$ cat src/rtl/spi_target_rx_if.sv
// Pin-side and stream-side signals of spi_target_rx; slave is the target's view,
// master is the view of whatever drives the pins and consumes the streams.
interface spi_target_rx_if #(
  parameter int DATA_WIDTH = 8,
  parameter int FIFO_DEPTH = 16
);
  localparam int LW = $clog2(FIFO_DEPTH) + 1;

  logic                  spi_sck_i;
  logic                  spi_nss_i;
  logic                  spi_mosi_i;
  logic                  spi_miso_o;
  logic                  spi_miso_en_o;
  logic [DATA_WIDTH-1:0] rx_data_o;
  logic                  rx_valid_o;
  logic                  rx_ready_i;
  logic [DATA_WIDTH-1:0] tx_data_i;
  logic                  tx_valid_i;
  logic                  tx_ready_o;
  logic                  rx_overflow_o;
  logic                  tx_underrun_o;
  logic                  frame_abort_o;
  logic [LW-1:0]         rx_level_o;

  modport slave (
    input  spi_sck_i, spi_nss_i, spi_mosi_i, rx_ready_i, tx_data_i, tx_valid_i,
    output spi_miso_o, spi_miso_en_o, rx_data_o, rx_valid_o, tx_ready_o,
           rx_overflow_o, tx_underrun_o, frame_abort_o, rx_level_o
  );

  modport master (
    output spi_sck_i, spi_nss_i, spi_mosi_i, rx_ready_i, tx_data_i, tx_valid_i,
    input  spi_miso_o, spi_miso_en_o, rx_data_o, rx_valid_o, tx_ready_o,
           rx_overflow_o, tx_underrun_o, frame_abort_o, rx_level_o
  );
endinterface

$ cat src/rtl/spi_target_rx.sv
// SPI target receiver: SCK/NSS/MOSI oversampled in clk_i, MISO reply from a one-word
// holding register, received words queued in a first-word fall-through FIFO.
module spi_target_rx #(
  parameter int DATA_WIDTH = 8,
  parameter int FIFO_DEPTH = 16,
  parameter bit CPOL       = 1'b0,
  parameter bit CPHA       = 1'b0
) (
  input logic            clk_i,
  input logic            rst_n_i,
  spi_target_rx_if.slave bus
);
  localparam int AW = $clog2(FIFO_DEPTH);
  localparam int CW = $clog2(DATA_WIDTH);

  typedef enum logic {IDLE, ACTIVE} state_t;
  state_t state, state_next;

  logic [2:0]            sck_sync, nss_sync;
  logic [1:0]            mosi_sync;
  logic                  sck_rise, sck_fall, nss_rise, nss_fall;
  logic                  lead_edge, trail_edge, sample_edge, shift_edge;
  logic                  start, stop, sample, shift, word_done, load;
  logic [CW-1:0]         bit_cnt;
  logic [DATA_WIDTH-2:0] rx_shift;
  logic [DATA_WIDTH-1:0] tx_shift, tx_hold, push_data;
  logic                  tx_full, skip, push, underrun_pend, underrun, abort, overflow;
  logic [DATA_WIDTH-1:0] mem [FIFO_DEPTH];
  logic [AW:0]           wr_ptr, rd_ptr, level;
  logic                  full, pop, accept;

  // NSS resets to "asserted" so a select held low through reset produces no falling edge.
  always_ff @(posedge clk_i or negedge rst_n_i) begin
    if (!rst_n_i) begin
      sck_sync  <= {3{CPOL}};
      nss_sync  <= '0;
      mosi_sync <= '0;
    end else begin
      sck_sync  <= {sck_sync[1:0], bus.spi_sck_i};
      nss_sync  <= {nss_sync[1:0], bus.spi_nss_i};
      mosi_sync <= {mosi_sync[0], bus.spi_mosi_i};
    end
  end

  assign sck_rise    = sck_sync[1] & ~sck_sync[2];
  assign sck_fall    = ~sck_sync[1] & sck_sync[2];
  assign nss_rise    = nss_sync[1] & ~nss_sync[2];
  assign nss_fall    = ~nss_sync[1] & nss_sync[2];
  assign lead_edge   = CPOL ? sck_fall : sck_rise;
  assign trail_edge  = CPOL ? sck_rise : sck_fall;
  assign sample_edge = CPHA ? trail_edge : lead_edge;
  assign shift_edge  = CPHA ? lead_edge : trail_edge;

  always_ff @(posedge clk_i or negedge rst_n_i) begin
    if (!rst_n_i) state <= IDLE;
    else          state <= state_next;
  end

  always_comb begin
    state_next = state;
    start      = 1'b0;
    stop       = 1'b0;
    sample     = 1'b0;
    shift      = 1'b0;
    case (state)
      IDLE: begin
        if (nss_fall) begin
          state_next = ACTIVE;
          start      = 1'b1;
        end
      end
      ACTIVE: begin
        if (nss_rise) begin
          state_next = IDLE;
          stop       = 1'b1;
        end else begin
          sample = sample_edge;
          shift  = shift_edge;
        end
      end
    endcase
  end

  assign word_done = sample && (bit_cnt == CW'(DATA_WIDTH - 1));
  assign load      = start || word_done;

  // An empty reload at a word boundary only counts as underrun once the next word
  // actually begins; a frame that ends on the boundary reports nothing.
  always_ff @(posedge clk_i or negedge rst_n_i) begin
    if (!rst_n_i) begin
      bit_cnt       <= '0;
      rx_shift      <= '0;
      tx_shift      <= '0;
      tx_hold       <= '0;
      tx_full       <= 1'b0;
      skip          <= 1'b0;
      push          <= 1'b0;
      push_data     <= '0;
      underrun_pend <= 1'b0;
      underrun      <= 1'b0;
      abort         <= 1'b0;
    end else begin
      push     <= 1'b0;
      underrun <= 1'b0;
      abort    <= 1'b0;
      if (bus.tx_valid_i && !tx_full) begin
        tx_hold <= bus.tx_data_i;
        tx_full <= 1'b1;
      end
      if (start) bit_cnt <= '0;
      if (sample) begin
        rx_shift <= {rx_shift[DATA_WIDTH-3:0], mosi_sync[1]};
        skip     <= 1'b0;
        if (bit_cnt == '0 && underrun_pend) begin
          underrun      <= 1'b1;
          underrun_pend <= 1'b0;
        end
        if (word_done) begin
          bit_cnt   <= '0;
          push      <= 1'b1;
          push_data <= {rx_shift, mosi_sync[1]};
        end else begin
          bit_cnt <= bit_cnt + 1'b1;
        end
      end
      if (shift) begin
        if (!skip) tx_shift <= {tx_shift[DATA_WIDTH-2:0], 1'b0};
        skip <= 1'b0;
      end
      // The reload presents the MSB itself, so the next shift edge must leave it in place.
      if (load) begin
        tx_shift <= tx_full ? tx_hold : '1;
        skip     <= 1'b1;
        if (tx_full) tx_full <= 1'b0;
        if (start) underrun      <= !tx_full;
        else       underrun_pend <= !tx_full;
      end
      if (stop) begin
        abort         <= (bit_cnt != '0);
        bit_cnt       <= '0;
        underrun_pend <= 1'b0;
      end
    end
  end

  assign level  = wr_ptr - rd_ptr;
  assign full   = (level == (AW + 1)'(FIFO_DEPTH));
  assign pop    = (level != '0) && bus.rx_ready_i;
  assign accept = push && (!full || pop);

  always_ff @(posedge clk_i or negedge rst_n_i) begin
    if (!rst_n_i) begin
      wr_ptr   <= '0;
      rd_ptr   <= '0;
      overflow <= 1'b0;
    end else begin
      if (pop)    rd_ptr <= rd_ptr + 1'b1;
      if (accept) wr_ptr <= wr_ptr + 1'b1;
      overflow <= push && !accept;
    end
  end

  always_ff @(posedge clk_i) begin
    if (accept) mem[wr_ptr[AW-1:0]] <= push_data;
  end

  assign bus.rx_data_o     = (level != '0) ? mem[rd_ptr[AW-1:0]] : '0;
  assign bus.rx_valid_o    = (level != '0);
  assign bus.rx_level_o    = level;
  assign bus.tx_ready_o    = !tx_full;
  assign bus.spi_miso_en_o = (state == ACTIVE);
  assign bus.spi_miso_o    = (state == ACTIVE) && tx_shift[DATA_WIDTH-1];
  assign bus.rx_overflow_o = overflow;
  assign bus.tx_underrun_o = underrun;
  assign bus.frame_abort_o = abort;

endmodule
$ cat src/flat_wrapper.sv
// flat-port wrapper written by rule: the top's interface ports become plain ports
module spi_target_rx_flat 
#(
  parameter int DATA_WIDTH = 8,
  parameter int FIFO_DEPTH = 16,
  parameter bit CPOL       = 1'b0,
  parameter bit CPHA       = 1'b0
)
  (clk_i, rst_n_i, bus_spi_sck_i, bus_spi_nss_i, bus_spi_mosi_i, bus_rx_ready_i, bus_tx_data_i, bus_tx_valid_i, bus_spi_miso_o, bus_spi_miso_en_o, bus_rx_data_o, bus_rx_valid_o, bus_tx_ready_o, bus_rx_overflow_o, bus_tx_underrun_o, bus_frame_abort_o, bus_rx_level_o);
  spi_target_rx_if #(.DATA_WIDTH(DATA_WIDTH), .FIFO_DEPTH(FIFO_DEPTH)) bus_i ();
  input logic clk_i;
  input logic rst_n_i;
  input wire logic [$bits(bus_i.spi_sck_i)-1:0] bus_spi_sck_i;
  input wire logic [$bits(bus_i.spi_nss_i)-1:0] bus_spi_nss_i;
  input wire logic [$bits(bus_i.spi_mosi_i)-1:0] bus_spi_mosi_i;
  input wire logic [$bits(bus_i.rx_ready_i)-1:0] bus_rx_ready_i;
  input wire logic [$bits(bus_i.tx_data_i)-1:0] bus_tx_data_i;
  input wire logic [$bits(bus_i.tx_valid_i)-1:0] bus_tx_valid_i;
  output wire logic [$bits(bus_i.spi_miso_o)-1:0] bus_spi_miso_o;
  output wire logic [$bits(bus_i.spi_miso_en_o)-1:0] bus_spi_miso_en_o;
  output wire logic [$bits(bus_i.rx_data_o)-1:0] bus_rx_data_o;
  output wire logic [$bits(bus_i.rx_valid_o)-1:0] bus_rx_valid_o;
  output wire logic [$bits(bus_i.tx_ready_o)-1:0] bus_tx_ready_o;
  output wire logic [$bits(bus_i.rx_overflow_o)-1:0] bus_rx_overflow_o;
  output wire logic [$bits(bus_i.tx_underrun_o)-1:0] bus_tx_underrun_o;
  output wire logic [$bits(bus_i.frame_abort_o)-1:0] bus_frame_abort_o;
  output wire logic [$bits(bus_i.rx_level_o)-1:0] bus_rx_level_o;
  assign bus_i.spi_sck_i = bus_spi_sck_i;
  assign bus_i.spi_nss_i = bus_spi_nss_i;
  assign bus_i.spi_mosi_i = bus_spi_mosi_i;
  assign bus_i.rx_ready_i = bus_rx_ready_i;
  assign bus_i.tx_data_i = bus_tx_data_i;
  assign bus_i.tx_valid_i = bus_tx_valid_i;
  assign bus_spi_miso_o = bus_i.spi_miso_o;
  assign bus_spi_miso_en_o = bus_i.spi_miso_en_o;
  assign bus_rx_data_o = bus_i.rx_data_o;
  assign bus_rx_valid_o = bus_i.rx_valid_o;
  assign bus_tx_ready_o = bus_i.tx_ready_o;
  assign bus_rx_overflow_o = bus_i.rx_overflow_o;
  assign bus_tx_underrun_o = bus_i.tx_underrun_o;
  assign bus_frame_abort_o = bus_i.frame_abort_o;
  assign bus_rx_level_o = bus_i.rx_level_o;
  spi_target_rx #(.DATA_WIDTH(DATA_WIDTH), .FIFO_DEPTH(FIFO_DEPTH), .CPOL(CPOL), .CPHA(CPHA)) u_core (.clk_i(clk_i), .rst_n_i(rst_n_i), .bus(bus_i));
endmodule
$ cat config.mk
export PLATFORM = asap7
export DESIGN_NAME = spi_target_rx_flat
export DESIGN_NICKNAME = d
export VERILOG_FILES = /design/src/rtl/spi_target_rx_if.sv /design/src/rtl/spi_target_rx.sv /design/src/flat_wrapper.sv
export SDC_FILE = /design/constraint.sdc
export NUM_CORES = 1
export LEC_CHECK = 0
export ABC_AREA = 0
export ABC_CLOCK_PERIOD_IN_PS = 1360
export BUFFER_PORTS_ARGS = -buffer_cell BUFx2_ASAP7_75t_R
export CAP_MARGIN = 30
export CORE_UTILIZATION = 60
export CORNER = TC
export CTS_CLUSTER_SIZE = 10
export DETAILED_ROUTE_END_ITERATION = 8
export GPL_ROUTABILITY_DRIVEN = 0
export PLACE_DENSITY = 0.81
export RECOVER_POWER = 25
export SYNTH_ARGS = -nofsm -noshare
export SYNTH_HDL_FRONTEND = slang
export SYNTH_SLANG_ARGS = --single-unit
$ cat constraint.sdc
# times in ps, capacitances in fF
create_clock -name clk_i -period 1360 [get_ports clk_i]
set_input_delay 408 -clock clk_i [delete_from_list [all_inputs] [get_ports clk_i]]
set_output_delay 408 -clock clk_i [all_outputs]
set_load 2 [all_outputs]
==> results.sh, run 1 <==
export IMPL_async_flop_share_pct=31.9
export IMPL_finalCritPeriodShare_pct=80.9
export IMPL_track_usage_pct=10.2
export IMPL_cts_path_max_buffers=2
export IMPL_wl_mm=2.47
export IMPL_synthAdderAreaFrac_pct=0.242
export IMPL_rows=55
export IMPL_core_region_area_sq_um=225
export IMPL_hold_path_cell_count=1
export IMPL_start_util_pct=61.7
export IMPL_critPathKind="flop to primary output"
export IMPL_setup_repair_after_global_routing_missed_its_margin="false"
export IMPL_cts_tree="done"
export IMPL_boundaryPins=35
export IMPL_synth_yosys_seq_area_share_pct=43.4
export IMPL_post_cts_setup_buffers=0
export IMPL_synth_xor_xnor_area_share_pct=1.64
export IMPL_synth_top_cells_by_count="152 x AOI21x1_ASAP7_75t_R, 128 x DFFHQNx1_ASAP7_75t_R, 99 x OA21x2_ASAP7_75t_R, 90 x INVx1_ASAP7_75t_R, 88 x NAND2x1_ASAP7_75t_R"
export IMPL_netlist_area_sq_um=138
export IMPL_layout_nets=1061
export IMPL_crit_chain="BUFx6f -> INVx2 -> NAND2x1 -> INVx1 -> FAx1 -> XNOR2x2 -> XNOR2x2 -> AND4x1 -> OA21x2 -> NAND2x1 -> OA21x2 -> BUFx2"
export IMPL_syn_to_final_growth_pct=5.31
export IMPL_clock_sink_count=188
export IMPL_worst_path_max_delay_cell="INVx2_ASAP7_75t_R"
export IMPL_timing_rr_start="u_core.rd_ptr[0]"
export IMPL_numPortBuffers=34
export IMPL_finalWorstPathRequiredPeriod_ps=1100
export IMPL_vias_per_cell=7.49
export IMPL_synth_compound_gate_area_share_pct=27.9
export IMPL_synth_simple_gate_area_share_pct=18.9
export IMPL_synthTopCellsByArea="DFFHQNx1_ASAP7_75t_R 27%, DFFASRHQNx1_ASAP7_75t_R 16%, AOI21x1_ASAP7_75t_R 13%"
export IMPL_wire_length_of_the_first_global_routing_pass_mm=3.97
export IMPL_regToRegEndpoint="u_core.mem[12][2]"
export IMPL_fin_tns_setup_ps=0
export IMPL_setup_viol=0
export IMPL_fill_cells=1128
export IMPL_post_synth_num_cell_types=36
export IMPL_route_layer_m2_wl_um=996
export IMPL_yosysWarnings=1
export IMPL_timing_fmax_ghz=0.909
export IMPL_final_antenna_net_count=0
export IMPL_finalClockSkew_ps=6.67
export IMPL_drc=0
export IMPL_wl_m4_um=225
export IMPL_max_slew_margin_pct=-14.2
export IMPL_static_leakage_power_uw=0.131
export IMPL_final_cell_area_sq_um=146
export IMPL_avgSynthCellArea_sq_um=0.137
export IMPL_run_status="finished with violations"
export IMPL_cts_htree_levels=4
export IMPL_max_cap_violations=0
export IMPL_area_of_the_multi_input_gates_sq_um=67.3
export IMPL_die_x_um=17.2
export IMPL_hpwl_mm=1.64
export IMPL_dominantRegCellSynth="DFFHQNx1_ASAP7_75t_R"
export IMPL_antenna_cells=0
export IMPL_synth_comb_area_leader="compound AO/OA/AOI/OAI gates"
export IMPL_tritoncts_num_buffers=17
export IMPL_r2r_slack_ps=625
export IMPL_synth_top_area_share_pct=27.0
export IMPL_placement_cell_area_sq_um=140
export IMPL_drive_gt1_share_pct=33.0
export IMPL_post_cts_resized=0
export IMPL_max_vdd_ir_drop_mv=2.84
export IMPL_number_of_global_route_vias_before_repair=7823
export IMPL_detail_route_iter0_violations=274
export IMPL_clk_insertion_delay_late_ps=87
export IMPL_synth_seq_cells=188
export IMPL_clk_pin_slew_worst_paths_ps=19
export IMPL_die_height_um=17.2
export IMPL_max_slew_worst_pin_slew_ps=365
export IMPL_yosys_area_top_type="DFFHQNx1_ASAP7_75t_R"
export IMPL_power_per_cell_area_nw_per_um2=3350
export IMPL_worstPathMaxFanout=115
export IMPL_area_sequential_sq_um=60.1
export IMPL_worstSetupEndpointType="primary output"
export IMPL_gr_ovfl_total=0
export IMPL_finish_cell_count_without_fillers=1168
export IMPL_worst_r2r_cell_count=12
export IMPL_hp_start="u_core.nss_sync[0]"
export IMPL_slew_violations=96
export IMPL_violations="slew limit"
export IMPL_routedWlPerCell_um=2.11
export IMPL_grt_start_max_net_pins=116
export IMPL_most_frequent_cell_after_synthesis="AOI21x1_ASAP7_75t_R"
export IMPL_hold_viol=0
export IMPL_clock_root_buffer="BUFx4_ASAP7_75t_R"
export IMPL_crit_path_start_kind="flop"
export IMPL_crit_required_ps=952
export IMPL_dieArea_sq_um=296
export IMPL_drt_pass1_iter_count=4
export IMPL_routed_via_count=8748
export IMPL_number_of_instances_in_the_synthesized_netlist=1009
export IMPL_cp_slowest_stage_delay_ps=68
export IMPL_timing_hold_worst_endpoint="u_core.nss_sync[1]"
export IMPL_worst_hold_path_type="flop to flop"
export IMPL_dr_wl_m3_mm=1.22
export IMPL_arrival_ps=692
export IMPL_holdBufCountCts=0
export IMPL_place_detailed_instances=1136
## worst max-delay path, delay by kind of cell (launching register included)
kind / cells / cell delay [ps]
and+or+nand+nor: 3 / 119
adders and majority gates: 1 / 37
DFF: 1 / 60
AOI/OAI and AO/OA: 2 / 75
xor gates and xnor gates: 2 / 78
buffers and inverters: 4 / 144
## per-layer routing
layer	part of all wire [%]	global-route usage, %	vias up
M1	-	-	3395
M2	40	26.1	4847
M3	50	19.8	488
M4	9.1	2.56	18
M5	0.73	1.59	0
M6	0	0	0
M7	0	0	-
## area by class of cell
type	count	share of cell area, %
well taps	110	2.20
flip-flops and latches	188	41.2
repair buffers	37	1.91
tie cells	60	1.80
clock buffers	19	2.57
multi-input cells	646	46.1
clock inverters	13	1.30
inverters	95	2.90
## state kept, by name, indices dropped and copies added (netlist names)
| register | flops |
|---|---|
| u_core.rd_ptr | 5 |
| u_core.bus.tx_underrun_o | 1 |
| u_core.bus.rx_overflow_o | 1 |
| u_core.push | 1 |
| u_core.mem | 128 |
| u_core.skip | 1 |
| u_core.bus.spi_miso_en_o | 1 |
| u_core.tx_full | 1 |
| u_core.underrun_pend | 1 |
| u_core.tx_shift | 8 |
| u_core.sck_sync | 3 |
| u_core.wr_ptr | 5 |
| u_core.rx_shift | 7 |
| u_core.nss_sync | 3 |
| u_core.push_data | 8 |
| u_core.bus.frame_abort_o | 1 |
| u_core.tx_hold | 8 |
| u_core.bit_cnt | 3 |
| u_core.mosi_sync | 2 |
## where the power goes
part	switching, uW	internal, uW	total [uW]	leakage [uW]
clock network	65.7	62.4	128	0.00711
logic	85.6	88.4	174	0.0859
registers	14.5	172	187	0.0376
## stage by stage
step	total power, uW	hold WS, ps	util (%)	setup WS (ps)
2_1_floorplan	344	46.6	-	557
3_3_place_gp	364	46.7	62.5	390
3_5_place_dp	366	47.4	62.5	381
4_1_cts	490	44.3	65.0	284
5_1_grt	504	47.1	65.0	254
6_report	489	44.3	65.0	260
## cell usage in the layout, fill, tap and decap left out, drive strengths merged, types with 3 or more instances in the layout
master     instances
AND3              36
DFFHQN           128
CKINVDC            3
AOI21            152
OAI21              3
OR4                6
NOR2              22
INV              105
TIEHI             60
XNOR2             14
BUF               56
AO21              21
AND2              78
OA211             65
OA21              99
DFFASRHQN         60
NAND2             89
OR3               47
## kinds of logic (layout without fill, tap and decap cells)
| logic type | after synthesis | count (layout) |
|---|---|---|
| buffers and inverters | 174 | 164 |
| AOI/OAI and AO/OA | 346 | 346 |
| xor gates and xnor gates | 14 | 14 |
| DFF | 188 | 188 |
| other | 1 | 60 |
| and+or+nand+nor | 284 | 284 |
| adders and majority gates | 2 | 2 |
## worst max-delay path by stage
| stage | end | start | cells past startpoint |
|---|---|---|---|
| after detailed placement | bus_rx_data_o[5] | u_core.rd_ptr[1] | 10 |
| after global routing | bus_rx_data_o[5] | u_core.rd_ptr[1] | 10 |
| after floorplan | bus_rx_data_o[0] | u_core.rd_ptr[0] | 14 |
| after CTS | bus_rx_data_o[5] | u_core.rd_ptr[1] | 10 |
| final | bus_rx_data_o[2] | u_core.rd_ptr[0] | 12 |
| after global placement | bus_rx_data_o[2] | u_core.rd_ptr[1] | 10 |
Note: power is estimated with default switching activity, not from simulation.
==> inputs of run 2 (changes only) <==
--- a/config.mk
+++ b/config.mk
@@ -6,7 +6,7 @@
 export NUM_CORES = 1
 export LEC_CHECK = 0
 export ABC_AREA = 0
-export ABC_CLOCK_PERIOD_IN_PS = 1360
+export ABC_CLOCK_PERIOD_IN_PS = 1135
 export BUFFER_PORTS_ARGS = -buffer_cell BUFx2_ASAP7_75t_R
 export CAP_MARGIN = 30
 export CORE_UTILIZATION = 60
==> constraint.sdc (replaced) <==
# times in ps, capacitances in fF
create_clock -name clk_i -period 1135 [get_ports clk_i]
set_input_delay 340.5 -clock clk_i [delete_from_list [all_inputs] [get_ports clk_i]]
set_output_delay 340.5 -clock clk_i [all_outputs]
set_load 2 [all_outputs]
==> run 2 against run 1 <==
Compared with the run above: the flow now finishes without violations; clock skew about the same; register-to-register slack worse by 51 ps; sequential cell count unchanged; combinational power up 19%; clock power up 19%; highest routed layer unchanged.
==> results.sh, run 2 (synthesis results as in run 1) <==
export IMPL_run_status="finished clean"
export IMPL_mostFrequentLayoutCell="AOI21x1_ASAP7_75t_R"
export IMPL_critPathKind="flop to primary output"
export IMPL_power_per_cell_area_nw_per_um2=4000
export IMPL_finalCritPeriodShare_pct=77.0
export IMPL_fin_tns_setup_ps=0
export IMPL_max_cap_violations=0
export IMPL_cts_htree_levels=4
export IMPL_cts_tree="done"
export IMPL_boundaryPins=35
export IMPL_worstPathMaxFanout=23
export IMPL_worst_hold_path_type="flop to flop"
export IMPL_max_slew_worst_pin_slew_ps=313
export IMPL_setup_repair_after_global_routing_missed_its_margin="false"
export IMPL_tritoncts_num_buffers=17
export IMPL_routed_via_count=8764
export IMPL_core_region_area_sq_um=225
export IMPL_largest_register_ff_count=128
export IMPL_timing_fmax_ghz=1.14
export IMPL_dieArea_sq_um=296
export IMPL_antenna_cells=0
export IMPL_holdBufCountCts=0
export IMPL_cp_slowest_stage_delay_ps=135
export IMPL_hold_viol=0
export IMPL_drt_pass1_iter_count=4
export IMPL_slew_violations=0
export IMPL_vias_per_cell=7.50
export IMPL_cts_path_max_buffers=2
export IMPL_layout_nets=1062
export IMPL_clk_pin_slew_worst_paths_ps=20
export IMPL_routedWlPerCell_um=2.09
export IMPL_clock_sink_count=188
export IMPL_gr_ovfl_total=0
export IMPL_finalClockSkew_ps=6.70
export IMPL_die_x_um=17.2
export IMPL_clk_insertion_delay_late_ps=86
export IMPL_arrival_ps=534
export IMPL_r2r_slack_ps=575
export IMPL_rows=55
export IMPL_grt_start_max_net_pins=115
export IMPL_max_vdd_ir_drop_mv=3.29
export IMPL_placement_cell_area_sq_um=140
export IMPL_setup_viol=0
export IMPL_syn_to_final_growth_pct=5.19
export IMPL_max_slew_margin_pct=2.22
export IMPL_wire_length_of_the_first_global_routing_pass_mm=3.95
export IMPL_wl_mm=2.44
export IMPL_worst_path_max_delay_cell="DFFASRHQNx1_ASAP7_75t_R"
export IMPL_static_leakage_power_uw=0.131
export IMPL_drc=0
export IMPL_fill_cells=1139
export IMPL_worstSetupEndpointType="primary output"
export IMPL_path_common_cell="OA21x2_ASAP7_75t_R"
export IMPL_worst_path_dominant_cell_family="compound AO/OA/AOI/OAI gates"
export IMPL_totalPowerFinal_uw=583
export IMPL_final_cell_area_sq_um=146
export IMPL_numPortBuffers=34
export IMPL_clock_root_buffer="BUFx4_ASAP7_75t_R"
export IMPL_drive_gt1_share_pct=33.1
export IMPL_crit_path_start_kind="flop"
export IMPL_crit_chain="INVx2 -> AO221x1 -> OA211x2 -> OA21x2 -> NAND2x1 -> OA21x2 -> BUFx2"
export IMPL_final_antenna_net_count=0
export IMPL_finalWorstPathRequiredPeriod_ps=874
export IMPL_post_cts_resized=0
export IMPL_crit_required_ps=795
export IMPL_hpwl_mm=1.64
export IMPL_critPathBufInv=2
export IMPL_detail_route_iter0_violations=309
export IMPL_layout_common_cells="152 x AOI21x1_ASAP7_75t_R, 128 x DFFHQNx1_ASAP7_75t_R, 99 x OA21x2_ASAP7_75t_R, 90 x INVx1_ASAP7_75t_R, 89 x NAND2x1_ASAP7_75t_R"
export IMPL_track_usage_pct=10.2
export IMPL_number_of_global_route_vias_before_repair=7943
export IMPL_die_height_um=17.2
export IMPL_post_cts_setup_buffers=0
export IMPL_start_util_pct=61.7
==> run 2: changes by cell type in the layout (fill, tap and decap cells not counted) <==
cell                      before  now
BUFx5_ASAP7_75t_R              0    1
BUFx4f_ASAP7_75t_R             0    2
BUFx8_ASAP7_75t_R              1    0
BUFx2_ASAP7_75t_R             35   36
INVx5_ASAP7_75t_R              5    3
CKINVDCx6p67_ASAP7_75t_R       1    0
BUFx3_ASAP7_75t_R              1    2
INVx6_ASAP7_75t_R              0    2
INVx4_ASAP7_75t_R              2    0
==> run 2: where the power goes <==
| group | internal, uW | switching, uW | leakage (uW) | total [uW] |
|---|---|---|---|---|
| Combinational | 105 | 102 | 0.0860 | 207 |
| Sequential | 207 | 17.0 | 0.0376 | 224 |
| Clock | 76.3 | 75.7 | 0.00704 | 152 |
| Total | 389 | 194 | 0.131 | 583 |
==> run 2: metrics by stage <==
stage	utilization, %	hold slack (ps)	std cells	setup slack (ps)
2_1_floorplan	-	46.6	1068	399
3_3_place_gp	62.5	46.8	1137	366
3_5_place_dp	62.5	47.3	1137	360
4_1_cts	64.9	47.0	1169	266
5_1_grt	64.9	47.5	1169	242
6_report	64.9	46.2	1169	261
==> run 2: area by class of cell <==
cell class                 instances  area (sq um)  share of cell area, %
tie                               60          2.62                   1.80
sequential                       188          60.1                   41.2
clock inverter                    10          1.40                  0.961
clock buffer                      22          3.99                   2.74
tap                              110          3.21                   2.20
timing repair buffer              38          2.87                   1.97
inverter                          95          4.23                   2.90
multi-input combinational        646          67.3                   46.2
==> run 2: worst paths after layout <==
path | startpoint | endpoint | cells after the start
setup / recovery | u_core.rd_ptr[2] | bus_rx_data_o[5] | 7
hold / removal | u_core.mosi_sync[0] | u_core.mosi_sync[1] | 1
setup reg to reg | u_core.wr_ptr[0] | u_core.mem[12][0] | 10
hold reg to reg | u_core.mosi_sync[0] | u_core.mosi_sync[1] | 1
max in group asynchronous | rst_n_i | u_core.underrun_pend | 2
min in group asynchronous | rst_n_i | u_core.wr_ptr[4] | 2
==> run 2: metal layers <==
| layer | global-route usage, % | wire, um |
|---|---|---|
| M2 | 25.2 | 994 |
| M3 | 20.1 | 1200 |
| M4 | 2.73 | 217 |
| M5 | 1.75 | 24 |
| M6 | 0 | 0 |
| M7 | 0 | 0 |
